`src/rtl/pam_4_slicer.sv`:
```
// PAM-4 slicer: registered 4-level decision against thresholds -T, 0, +T.
// T optionally tracks channel gain as the mean |sample| over a window of valid samples.
module pam_4_slicer #(
    parameter int SIGNAL_RESOLUTION = 8,
    parameter int SYMBOL_SEPARATION = 48,
    parameter int LOG2_WINDOW       = 4
) (
    input  logic                         clk,
    input  logic                         rstn,
    input  logic [SIGNAL_RESOLUTION-1:0] signal_in,
    input  logic                         signal_in_valid,
    input  logic                         adapt_en,
    output logic [1:0]                   symbol_out,
    output logic                         symbol_out_valid,
    output logic [SIGNAL_RESOLUTION-1:0] threshold_out,
    output logic                         threshold_update
);
    // state | meaning
    // IDLE  | adapt_en=0: accumulator/counter held at 0, T frozen
    // ACCUM | adapt_en=1: summing |x| of valid samples, T rewritten each full window

    localparam int R  = SIGNAL_RESOLUTION;
    localparam int L  = LOG2_WINDOW;
    localparam int AW = R + L;
    localparam logic [L-1:0] CNT_LAST = {L{1'b1}};

    typedef enum logic {
        IDLE  = 1'b0,
        ACCUM = 1'b1
    } state_t;

    state_t        state, state_nxt;
    logic [R-1:0]  thr, thr_nxt;
    logic [AW-1:0] acc, acc_nxt;
    logic [L-1:0]  cnt, cnt_nxt;
    logic          upd_nxt;
    logic [1:0]    sym_nxt;

    logic signed [R+1:0] x_ext, t_pos, t_neg;
    logic [R-1:0]        mag;
    logic [AW-1:0]       sum;
    logic [R-1:0]        t_new;
    logic                take;

    // Two extra bits let +T reach 2^(R-1) and -T reach -2^(R-1) without wrapping.
    assign x_ext = {{2{signal_in[R-1]}}, signal_in};
    assign t_pos = signed'({2'b00, thr});
    assign t_neg = -t_pos;

    assign mag   = signal_in[R-1] ? (~signal_in + 1'b1) : signal_in;
    assign sum   = acc + AW'(mag);
    assign t_new = sum[AW-1:L];
    assign take  = adapt_en && signal_in_valid;

    always_comb begin
        sym_nxt = 2'b11;
        if (x_ext < t_neg)
            sym_nxt = 2'b00;
        else if (signal_in[R-1])
            sym_nxt = 2'b01;
        else if (x_ext < t_pos)
            sym_nxt = 2'b10;
    end

    always_comb begin
        state_nxt = adapt_en ? ACCUM : IDLE;
        acc_nxt   = acc;
        cnt_nxt   = cnt;
        thr_nxt   = thr;
        upd_nxt   = 1'b0;

        unique case (state)
            IDLE: begin
                acc_nxt = '0;
                cnt_nxt = '0;
            end
            ACCUM: begin
                if (!adapt_en) begin
                    acc_nxt = '0;
                    cnt_nxt = '0;
                end
            end
        endcase

        // The edge that raises adapt_en already counts its sample.
        if (take) begin
            if (cnt == CNT_LAST) begin
                acc_nxt = '0;
                cnt_nxt = '0;
                upd_nxt = 1'b1;
                if (t_new != '0)
                    thr_nxt = t_new;
            end else begin
                acc_nxt = sum;
                cnt_nxt = cnt + 1'b1;
            end
        end
    end

    always_ff @(posedge clk) begin
        if (!rstn) begin
            state            <= IDLE;
            thr              <= R'(SYMBOL_SEPARATION);
            acc              <= '0;
            cnt              <= '0;
            symbol_out       <= 2'b00;
            symbol_out_valid <= 1'b0;
            threshold_update <= 1'b0;
        end else begin
            state            <= state_nxt;
            thr              <= thr_nxt;
            acc              <= acc_nxt;
            cnt              <= cnt_nxt;
            symbol_out_valid <= signal_in_valid;
            threshold_update <= upd_nxt;
            if (signal_in_valid)
                symbol_out <= sym_nxt;
        end
    end

    assign threshold_out = thr;

endmodule

```
`config.mk`:
```
export PLATFORM = ihp-sg13g2
export DESIGN_NAME = pam_4_slicer
export DESIGN_NICKNAME = d
export VERILOG_FILES = /design/src/rtl/pam_4_slicer.sv
export SDC_FILE = /design/constraint.sdc
export NUM_CORES = 1
export LEC_CHECK = 0
export BUFFER_PORTS_ARGS = -buffer_cell sg13g2_buf_4
export CAP_MARGIN = 20
export CELL_PAD_IN_SITES_DETAIL_PLACEMENT = 1
export CELL_PAD_IN_SITES_GLOBAL_PLACEMENT = 2
export CORE_AREA = 17 17 151 154
export DETAILED_ROUTE_END_ITERATION = 7
export DIE_AREA = 0 0 168 171
export PLACE_DENSITY_LB_ADDON = 0.2
export SLEW_MARGIN = 10
export SYNTH_ARGS = -nofsm -noshare
export SYNTH_HDL_FRONTEND = slang
export SYNTH_SLANG_ARGS = --single-unit
```
`constraint.sdc`:
```
create_clock -name clk -period 2.3 [get_ports clk]
set_input_delay 0.23 -clock clk [delete_from_list [all_inputs] [get_ports clk]]
set_output_delay 0.23 -clock clk [all_outputs]
set_load 0.01 [all_outputs]
```
==> flow_summary_export.csv, run 1 <==
group,metric,value,unit
status,outcome,"complete, no violations",
worst_setup_path,r2r_end,"threshold_out[2]",
timing,clock_skew,0.00701,ns
floorplanning,boundaryPins,24,
timing,rsz0062_at_grt,"no",
finish,instances_no_fill,494,
finish,final_util,33.3,%
floorplanning,die_h,171,µm
worst_setup_path,path_class,"reg2reg",
drt,drt-metal2-wl,6.89,mm
placement,numPortBuffers,23,
grt,grt.total_usage,6.23,%
clock_network,cts_tree,"built",
worst_setup_path,crit_required,2.41,ns
min_path,hold_depth,2,
worst_setup_path,worstSetupStartpoint,"acc[1]",
clock_network,clkSinkCount,29,
yosys,ys_types,33,
floorplanning,dieArea,28700,µm²
drt,antenna_left,0,
min_path,min-delay-start,"rstn",
grt,antenna_found_initial,0,
timing,final_max_slew_viol_count,0,
worst_setup_path,r2r-start,"acc[1]",
floorplanning,core_area,17700,µm²
grt,grt_start_max_net_pins,9,
timing,hold_viol_final,0,
yosys,synthCells,421,
placement,dpl-instance-area,5730,µm²
clock_network,hold_buffers,0,
grt,overflow,0,
drt,dr.pass1.iters,5,
drt,wl_metal4,146,µm
worst_setup_path,path_cells,"buf_1, nand2b_1, o21ai_1, o21ai_1, nand3_1, nand4_1, a221oi_1, buf_2, o21ai_1, a21o_1, a22oi_1, buf_1, mux2_1",
timing,max_slew_margin,80.6,%
clock_network,insertion_delay,0.22,ns
worst_setup_path,crit_path_max_fanout,6,
power_and_ir_drop,power_per_cell_area,200,nW/µm²
timing,fin_crit,2.08,ns
worst_setup_path,cp_common_cell,"o21ai_1",
drt,avgRoutedWirePerCell,25.4,µm
timing,drv_fanout,0,
drt,avgViaCountPerCell,6.04,
finish,final_nets,505,
worst_setup_path,crit_slowest_cell,"dfrbpq_1",
power_and_ir_drop,peakVddDrop,1.16,mV
finish,final_layout_size_suffix_gt1_share,8.30,%
drt,vias,2985,
grt,grt_pass1_vias,3189,
clock_network,htreeDepth,3,
worst_setup_path,cp-end-kind,"register",
floorplanning,taps,0,
yosys,ys.warnings.count,1,
drt,wl_metal3,5.49,mm
worst_setup_path,reg2reg_setup_slack,0.22,ns
clock_network,cts_resized,0,
worst_setup_path,arrival,2.19,ns
placement,detailedPlacementHpwl,10.2,mm
worst_setup_path,reg2reg_depth,13,
timing,setup_tns,0,ns
drt,routed_wl,12.5,mm
yosys,post_synth.cell_area_avg,12.5,µm²
clock_network,numCtsBuffers,9,
clock_network,clk_path_buf_depth,2,
yosys,yosys_register_bits,29,
worst_setup_path,max_stage_delay,0.23,ns
floorplanning,start_util,29.8,%
power_and_ir_drop,power_leakage,705,nW
clock_network,root_buffer,"buf_4",
placement,gp_congestion,0.470,
min_path,hp-class,"in2reg",
floorplanning,row_count,35,
finish,diodes,0,
grt,grt_pass1_wl,20.6,mm
yosys,seq_area_frac_synth,27.0,%
timing,max_freq,0.480,GHz
min_path,whs_endpoint,"symbol_out_valid",
finish,final_area,5880,µm²
drt,drt_iter0_markers,191,
yosys,synthFlopType,"dfrbpq_1",
timing,period_share,90.6,%
placement,place_inst,481,
worst_setup_path,cp-start-kind,"register",
finish,syn_to_final_growth,11.9,%
drt,drcViolationCount,0,
flow_run,max_cap_viol_count,0,
floorplanning,dieWidth,168,µm
yosys,netlist_area,5260,µm²
clock_network,cts.clk_slew.worst_paths,0.04,ns
timing,tightest_slew,0.486,ns
timing,setup_viol,0,
## cell usage in the layout (no fill, tap or decap), drive strengths merged, types with 10 or more instances in the layout
cell,synthesis,final
o21ai,42,42
nand2,25,25
buf,38,80
a22oi,17,17
a21o,16,16
tiehi,1,29
nand3,23,23
nor2b,10,10
nor2,49,49
nor3,11,11
inv,30,33
a21oi,28,28
and2,11,11
dfrbpq,29,29
nand2b,12,12
a221oi,10,10
nand4,12,12
xnor2,14,14
## how the worst max path moves through the flow
stage | end | slack [ns] | cells after the start
final | threshold_out[2] | 0.22 | 13
after CTS | threshold_out[2] | 0.17 | 11
after global placement | threshold_out[2] | 0.07 | 12
after global routing | threshold_out[2] | 0.02 | 12
after floorplan | threshold_out[4] | 0.35 | 15
after detailed placement | threshold_out[2] | 0.01 | 15
## state kept, by name, indices dropped and copies added (netlist names)
register,flops
threshold_update,1
acc,12
state,1
threshold_out,8
symbol_out_valid,1
symbol_out,2
cnt,4
## synthesized netlist by cell type (all sizes together) (6+ instances only)
master   n  area (µm²)
nor2    49         356
o21ai   42         381
buf     38         417
inv     30         165
dfrbpq  29        1420
a21oi   28         254
nand2   25         185
nand3   23         209
a22oi   17         184
a21o    16         203
xnor2   14         203
nand2b  12         109
nand4   12         131
and2    11        99.8
nor3    11        99.8
a221oi  10         145
nor2b   10        90.7
mux2     9         163
nor4     6        76.2
## area by class of cell
class                           instances  area (µm²)
Fill cell                            1371       11800
Timing Repair Buffer                   71         693
Tie cell                               29         210
Clock inverter                          3        16.3
Clock buffer                            9         131
Sequential cell                        29        1420
Inverter                               30         165
Multi-Input combinational cell        323        3250
## metrics by stage
| stage | total power [mW] | setup WS (ns) | hold WS [ns] |
|---|---|---|---|
| floorplan | 0.848 | 0.350 | 0.304 |
| global placement | 0.901 | 0.0719 | 0.300 |
| detailed placement | 0.902 | 0.0123 | 0.309 |
| CTS | 1.19 | 0.168 | 0.178 |
| global route | 1.24 | 0.0179 | 0.169 |
| finish | 1.17 | 0.215 | 0.189 |
## critical path: cells and delay by family (launching register included)
family	cells	cell delay [ns]
AO/OA/AOI/OAI	6	0.72
buffers and inverters	3	0.45
flip-flops	1	0.23
multiplexers	1	0.19
AND/OR/NAND/NOR	3	0.37
## metal layers
metal / track usage [%] / share of wire (%)
Metal2: 16.3 / 55
Metal3: 9.49 / 44
Metal4: 0 / 1.2
Metal5: 0 / 0
## cell families (layout without fill, tap and decap cells)
group	count (synthesis)	count (layout)	synth area share [%]
buffers and inverters	68	113	11.1
xor gates and xnor gates	19	19	5.25
DFF	29	29	27.0
and+or+nand+nor	182	182	31.2
muxes	9	9	3.11
other	1	29	0.138
AOI/OAI and AO/OA	113	113	22.2
## report_power, final
part	internal (mW)	total, mW	switching [mW]
clock	0.147	0.279	0.132
sequential	0.688	0.696	0.00784
combinational	0.0756	0.199	0.124
## timing repair
item,CTS,global route
hold endpoints to repair,0,0
endpoints found under the setup margin,0,4
setup buffers,0,1
(Power assumes the default switching activity.)
==> run 2, diff against run 1 <==
--- a/config.mk
+++ b/config.mk
@@ -5,7 +5,7 @@
 export SDC_FILE = /design/constraint.sdc
 export NUM_CORES = 1
 export LEC_CHECK = 0
-export BUFFER_PORTS_ARGS = -buffer_cell sg13g2_buf_4
+export BUFFER_PORTS_ARGS = -buffer_cell sg13g2_buf_2
 export CAP_MARGIN = 20
 export CELL_PAD_IN_SITES_DETAIL_PLACEMENT = 1
 export CELL_PAD_IN_SITES_GLOBAL_PLACEMENT = 2
==> run 2 against run 1 <==
  * First-iteration DRC count decreased by 4.7%
  * Sequential power about the same
  * Clock power up 1%
  * Highest routed layer unchanged
==> flow_summary_export.csv, run 2 (synthesized netlist as in run 1, its figures left out) <==
group,metric,value,unit
clock_network,hold_buffers,0,
floorplanning,start_util,29.8,%
placement,place_inst,476,
placement,gp_congestion,0.467,
floorplanning,taps,0,
power_and_ir_drop,pwr-share-clk,24.1,%
worst_setup_path,crit_required,2.41,ns
floorplanning,boundaryPins,24,
min_path,hp-class,"in2reg",
drt,avgRoutedWirePerCell,25.6,µm
finish,syn_to_final_growth,9.46,%
worst_setup_path,path_buf_inv,2,
power_and_ir_drop,power_switching,268,µW
worst_setup_path,cpLargestDelayFamily,"compound AO/OA/AOI/OAI gates",
power_and_ir_drop,power_per_cell_area,204,nW/µm²
flow_run,max_cap_viol_count,0,
finish,instances_no_fill,491,
power_and_ir_drop,peakVddDrop,1.88,mV
power_and_ir_drop,power_leakage,705,nW
timing,clock_skew,0.00437,ns
timing,drv_fanout,0,
grt,overflow,0,
clock_network,cts_tree,"built",
timing,setup_viol,0,
timing,setup_slack,0.181,ns
clock_network,clkSinkCount,29,
power_and_ir_drop,netSwitchingFraction,22.8,%
worst_setup_path,arrival,2.23,ns
finish,final_common_cell,"nor2_1",
worst_setup_path,crit_slowest_cell,"a221oi_1",
worst_setup_path,cp-start-kind,"register",
grt,antenna_found_initial,0,
drt,antenna_left,0,
worst_setup_path,max_stage_delay,0.24,ns
timing,hold_viol_final,0,
placement,detailedPlacementHpwl,10.1,mm
clock_network,root_buffer,"buf_4",
timing,max_freq,0.472,GHz
finish,layout.cells.most_common_list,"49 x nor2_1, 42 x o21ai_1, 37 x buf_1",
floorplanning,die_h,171,µm
drt,wl_metal3,5.46,mm
floorplanning,core_area,17700,µm²
drt,avgViaCountPerCell,6.11,
power_and_ir_drop,p_int,906,µW
clock_network,htreeDepth,3,
grt,grt_start_max_net_pins,9,
placement,dp_slack,-0.0212,ns
timing,max_slew_margin,82.1,%
placement,numPortBuffers,23,
drt,drt_iter0_markers,182,
timing,tightest_slew,0.449,ns
drt,drt-metal2-wl,6.87,mm
finish,largest_reg_flops,12,
drt,wl_metal4,247,µm
worst_setup_path,path_cells,"buf_1, nor3_1, a21o_1, o21ai_1, nand3_1, nand4_1, a221oi_1, a221oi_1, or3_1, a22oi_1, buf_1, mux2_1",
status,outcome,"complete, no violations",
floorplanning,dieWidth,168,µm
finish,top_register,"acc",
timing,fin_crit,2.12,ns
drt,dr.pass1.iters,4,
power_and_ir_drop,sequentialPowerShare,59.2,%
worst_setup_path,cp-end-kind,"register",
clock_network,numCtsBuffers,9,
worst_setup_path,crit_path_max_fanout,6,
clock_network,postCtsSetupBuffers,0,
timing,final_max_slew_viol_count,0,
timing,setup_tns,0,ns
clock_network,cts.clk_slew.worst_paths,0.04,ns
power_and_ir_drop,total_power,1.18,mW
timing,period_share,92.1,%
grt,grt_pass1_wl,20.2,mm
worst_setup_path,path_class,"reg2reg",
drt,drcViolationCount,0,
grt,grt_pass1_vias,3128,
clock_network,clk_path_buf_depth,2,
grt,grt.total_usage,6.11,%
finish,final_nets,502,
clock_network,insertion_delay,0.22,ns
floorplanning,dieArea,28700,µm²
finish,final_layout_size_suffix_gt1_share,8.76,%
timing,holdWs,0.214,ns
drt,vias,3001,
power_and_ir_drop,combPwrFrac,16.8,%
clock_network,cts_resized,0,
floorplanning,row_count,35,
finish,diodes,0,
drt,routed_wl,12.6,mm
worst_setup_path,reg2reg_setup_slack,0.18,ns
run 2: cell count changes in the layout (fill, tap and decap cells not counted):
cell   delta
buf_4    -23
buf_2    +24
buf_8     +1
buf_1     -5
run 2: metal layers:
metal	global-route usage, %	share of wire, %	vias to the layer above
Metal1	-	-	1599
Metal2	16.2	55	1365
Metal3	9.15	43	37
Metal4	0	2.0	0
Metal5	0	0	-
run 2: area by class of cell:
class | count | area [µm²]
fill | 1401 | 11900
tie | 29 | 210
inverter | 30 | 165
timing repair buffer | 68 | 564
clock buffer | 9 | 131
sequential | 29 | 1420
multi-input combinational | 323 | 3250
clock inverter | 3 | 16.3
run 2: through the flow:
| stage | area [µm²] | util [%] |
|---|---|---|
| finish | 5750 | 32.6 |
| floorplan | 5460 | - |
| detailed placement | 5580 | 31.6 |
| global route | 5750 | 32.6 |
| CTS | 5730 | 32.5 |
| global placement | 5580 | 31.6 |
run 2: final timing paths:
check,startpoint,endpoint,cells after the start
max,acc[1],threshold_out[1],12
min,rstn,symbol_out_valid,2
max reg2reg,acc[1],threshold_out[1],12
min reg2reg,symbol_out[0],symbol_out[0],2
run 2: power by group through the flow:
stage	logic [mW]	registers, mW	clock network, mW
2_1_floorplan	0.150	0.698	0
3_3_place_gp	0.193	0.703	0
3_5_place_dp	0.195	0.703	0
4_1_cts	0.197	0.695	0.294
5_1_grt	0.223	0.696	0.315
6_report	0.197	0.695	0.283
run 2: worst reg2reg max path, delay by kind of cell (launching register included):
family	cells	stage delay, ns
flops	1	0.23
simple gates	4	0.62
buf+inv	2	0.30
compound gates	5	0.67
mux	1	0.18
==> run 3, diff against run 2 <==
--- a/config.mk
+++ b/config.mk
@@ -7,11 +7,9 @@
 export LEC_CHECK = 0
 export BUFFER_PORTS_ARGS = -buffer_cell sg13g2_buf_2
 export CAP_MARGIN = 20
-export CELL_PAD_IN_SITES_DETAIL_PLACEMENT = 1
-export CELL_PAD_IN_SITES_GLOBAL_PLACEMENT = 2
-export CORE_AREA = 17 17 151 154
+export CORE_AREA = 17 17 163 166
 export DETAILED_ROUTE_END_ITERATION = 7
-export DIE_AREA = 0 0 168 171
+export DIE_AREA = 0 0 180 183
 export PLACE_DENSITY_LB_ADDON = 0.2
 export SLEW_MARGIN = 10
 export SYNTH_ARGS = -nofsm -noshare
==> run 3 against run 2 <==
  * Combinational power decreased by 5%
  * Power increased by 13%
  * Die area increased by 15%
  * Final area increased by 0.91%
  * Wire length decreased by 9.3%
  * Sequential share of layout area decreased by 0.22 points
  * First-iteration DRC count decreased by 26%
  * Utilization decreased by 4.8 points
  * Register-to-register slack improved by 0.11 ns
  * Flip-flop and latch count unchanged
  * Via count increased by 0.17%
  * Clock skew decreased by 0.00072 ns
  * Critical path type is now in2reg
  * Critical endpoint is now threshold_out[2]
==> flow_summary_export.csv, run 3 (synthesized netlist as in run 1, its figures left out) <==
group,metric,value,unit
worst_setup_path,cp-start-kind,"input port",
clock_network,clk_path_buf_depth,2,
clock_network,cts.clk_slew.worst_paths,0.02,ns
clock_network,root_buffer,"buf_8",
placement,gp_congestion,0.462,
finish,diodes,0,
timing,rsz0062_at_grt,"no",
grt,grt_start_max_net_pins,9,
finish,top_register,"acc",
timing,clock_skew,0.00365,ns
timing,period_share,89.1,%
drt,avgViaCountPerCell,6.13,
power_and_ir_drop,power_leakage,957,nW
grt,antenna_found_initial,0,
finish,multi_input_area,3250,µm²
timing,hold_viol_final,0,
power_and_ir_drop,pwr-share-clk,33.4,%
drt,routed_wl,11.4,mm
clock_network,cts_tree,"built",
floorplanning,die_h,183,µm
worst_setup_path,path_class,"in2reg",
power_and_ir_drop,power_switching,278,µW
power_and_ir_drop,combPwrFrac,14.2,%
clock_network,postCtsSetupBuffers,0,
finish,ff_latch_area,1420,µm²
timing,holdWs,0.279,ns
timing,final_max_slew_viol_count,0,
drt,dr.pass1.iters,4,
power_and_ir_drop,p_int,1.05,mW
floorplanning,dieArea,32900,µm²
floorplanning,dieWidth,180,µm
worst_setup_path,worstSetupStartpoint,"signal_in[7]",
timing,setup_tns,0,ns
worst_setup_path,crit_path_max_fanout,7,
drt,avgRoutedWirePerCell,23.3,µm
worst_setup_path,cp-end-kind,"register",
flow_run,max_cap_viol_count,0,
finish,fill_cells,1476,
min_path,hp-class,"in2reg",
worst_setup_path,crit_required,2.35,ns
floorplanning,start_util,25.2,%
placement,numPortBuffers,23,
timing,fin_crit,2.05,ns
floorplanning,core_area,20900,µm²
power_and_ir_drop,sequentialPowerShare,52.5,%
grt,overflow,0,
floorplanning,taps,0,
finish,syn_to_final_growth,10.5,%
status,outcome,"complete, no violations",
finish,largest_reg_flops,12,
clock_network,cts_resized,0,
clock_network,hold_buffers,0,
drt,drt_iter0_markers,134,
clock_network,clkSinkCount,29,
floorplanning,row_count,38,
min_path,min-delay-start,"adapt_en",
floorplanning,boundaryPins,24,
drt,drcViolationCount,0,
timing,tightest_slew,0.392,ns
drt,vias,3006,
drt,antenna_left,0,
power_and_ir_drop,netSwitchingFraction,20.9,%
finish,final_nets,501,
timing,drv_fanout,0,
power_and_ir_drop,peakVddDrop,4.79,mV
grt,grt_pass1_vias,3037,
clock_network,numCtsBuffers,9,
grt,grt.total_usage,4.91,%
grt,grt_pass1_wl,18.9,mm
worst_setup_path,r2r-start,"acc[1]",
timing,max_freq,0.488,GHz
clock_network,insertion_delay,0.17,ns
finish,final_common_cell,"nor2_1",
power_and_ir_drop,power_per_cell_area,229,nW/µm²
finish,final_layout_size_suffix_gt1_share,7.96,%
placement,detailedPlacementHpwl,9.40,mm
worst_setup_path,arrival,2.10,ns
timing,max_slew_margin,84.4,%
finish,layout.cells.most_common_list,"49 x nor2_1, 42 x o21ai_1, 40 x buf_1",
timing,setup_viol,0,
clock_network,htreeDepth,3,
==> run 3: changes by cell type in the layout (fill, tap and decap cells not counted) <==
| cell | before | now |
|---|---|---|
| buf_4 | 9 | 0 |
| buf_1 | 37 | 40 |
| buf_2 | 30 | 27 |
| buf_8 | 1 | 9 |
==> run 3: layer usage <==
layer | wire length (µm) | GRT usage [%] | share of wire, % | up-vias
Metal5 | 17 | 0 | 0.15 | -
Metal2 | 5920 | 12.2 | 52 | 1334
Metal1 | - | - | - | 1595
Metal3 | 5090 | 7.90 | 45 | 71
Metal4 | 383 | 0.110 | 3.4 | 6
==> run 3: power by group through the flow <==
stage	logic (mW)	clock network, mW	registers [mW]
floorplan	0.150	0	0.698
global placement	0.187	0	0.703
detailed placement	0.187	0	0.703
CTS	0.188	0.456	0.697
global route	0.215	0.479	0.698
finish	0.188	0.443	0.697
==> run 3: worst paths after layout <==
kind                      end  slack (ns)  depth (start not counted)
min                     state        0.28                          3
min reg2reg     symbol_out[0]        0.31                          2
max          threshold_out[2]        0.25                         15
max reg2reg  threshold_out[2]        0.29                         13
==> run 3: metrics by stage <==
stage,std cells,power (mW),util [%],setup WS [ns],cell area [µm²]
after global placement,478,0.890,26.7,0.104,5580
after detailed placement,478,0.890,26.7,0.0801,5580
final,490,1.33,27.8,0.250,5810
after floorplan,449,0.848,-,0.350,5460
after CTS,490,1.34,27.8,0.267,5810
after global routing,490,1.39,27.8,0.0469,5810
==> run 3: final cells by class <==
type / count / area share (%)
multi-input combinational: 323 / 55.9
clock buffer: 9 / 3.66
inverter: 30 / 2.84
tie: 29 / 3.63
timing repair buffer: 67 / 9.22
clock inverter: 3 / 0.281
sequential: 29 / 24.5
==> run 3: critical path: stages <==
cell and delay [ns]:
buf_2 0.09, buf_1 0.14, buf_1 0.16, nor2b_1 0.14, buf_1 0.15, nand3_1 0.11, o21ai_1 0.06, a221oi_1 0.13
inv_1 0.09, mux2_1 0.12, nand4_1 0.10, or3_1 0.19, a22oi_1 0.09, buf_2 0.14, mux2_1 0.18
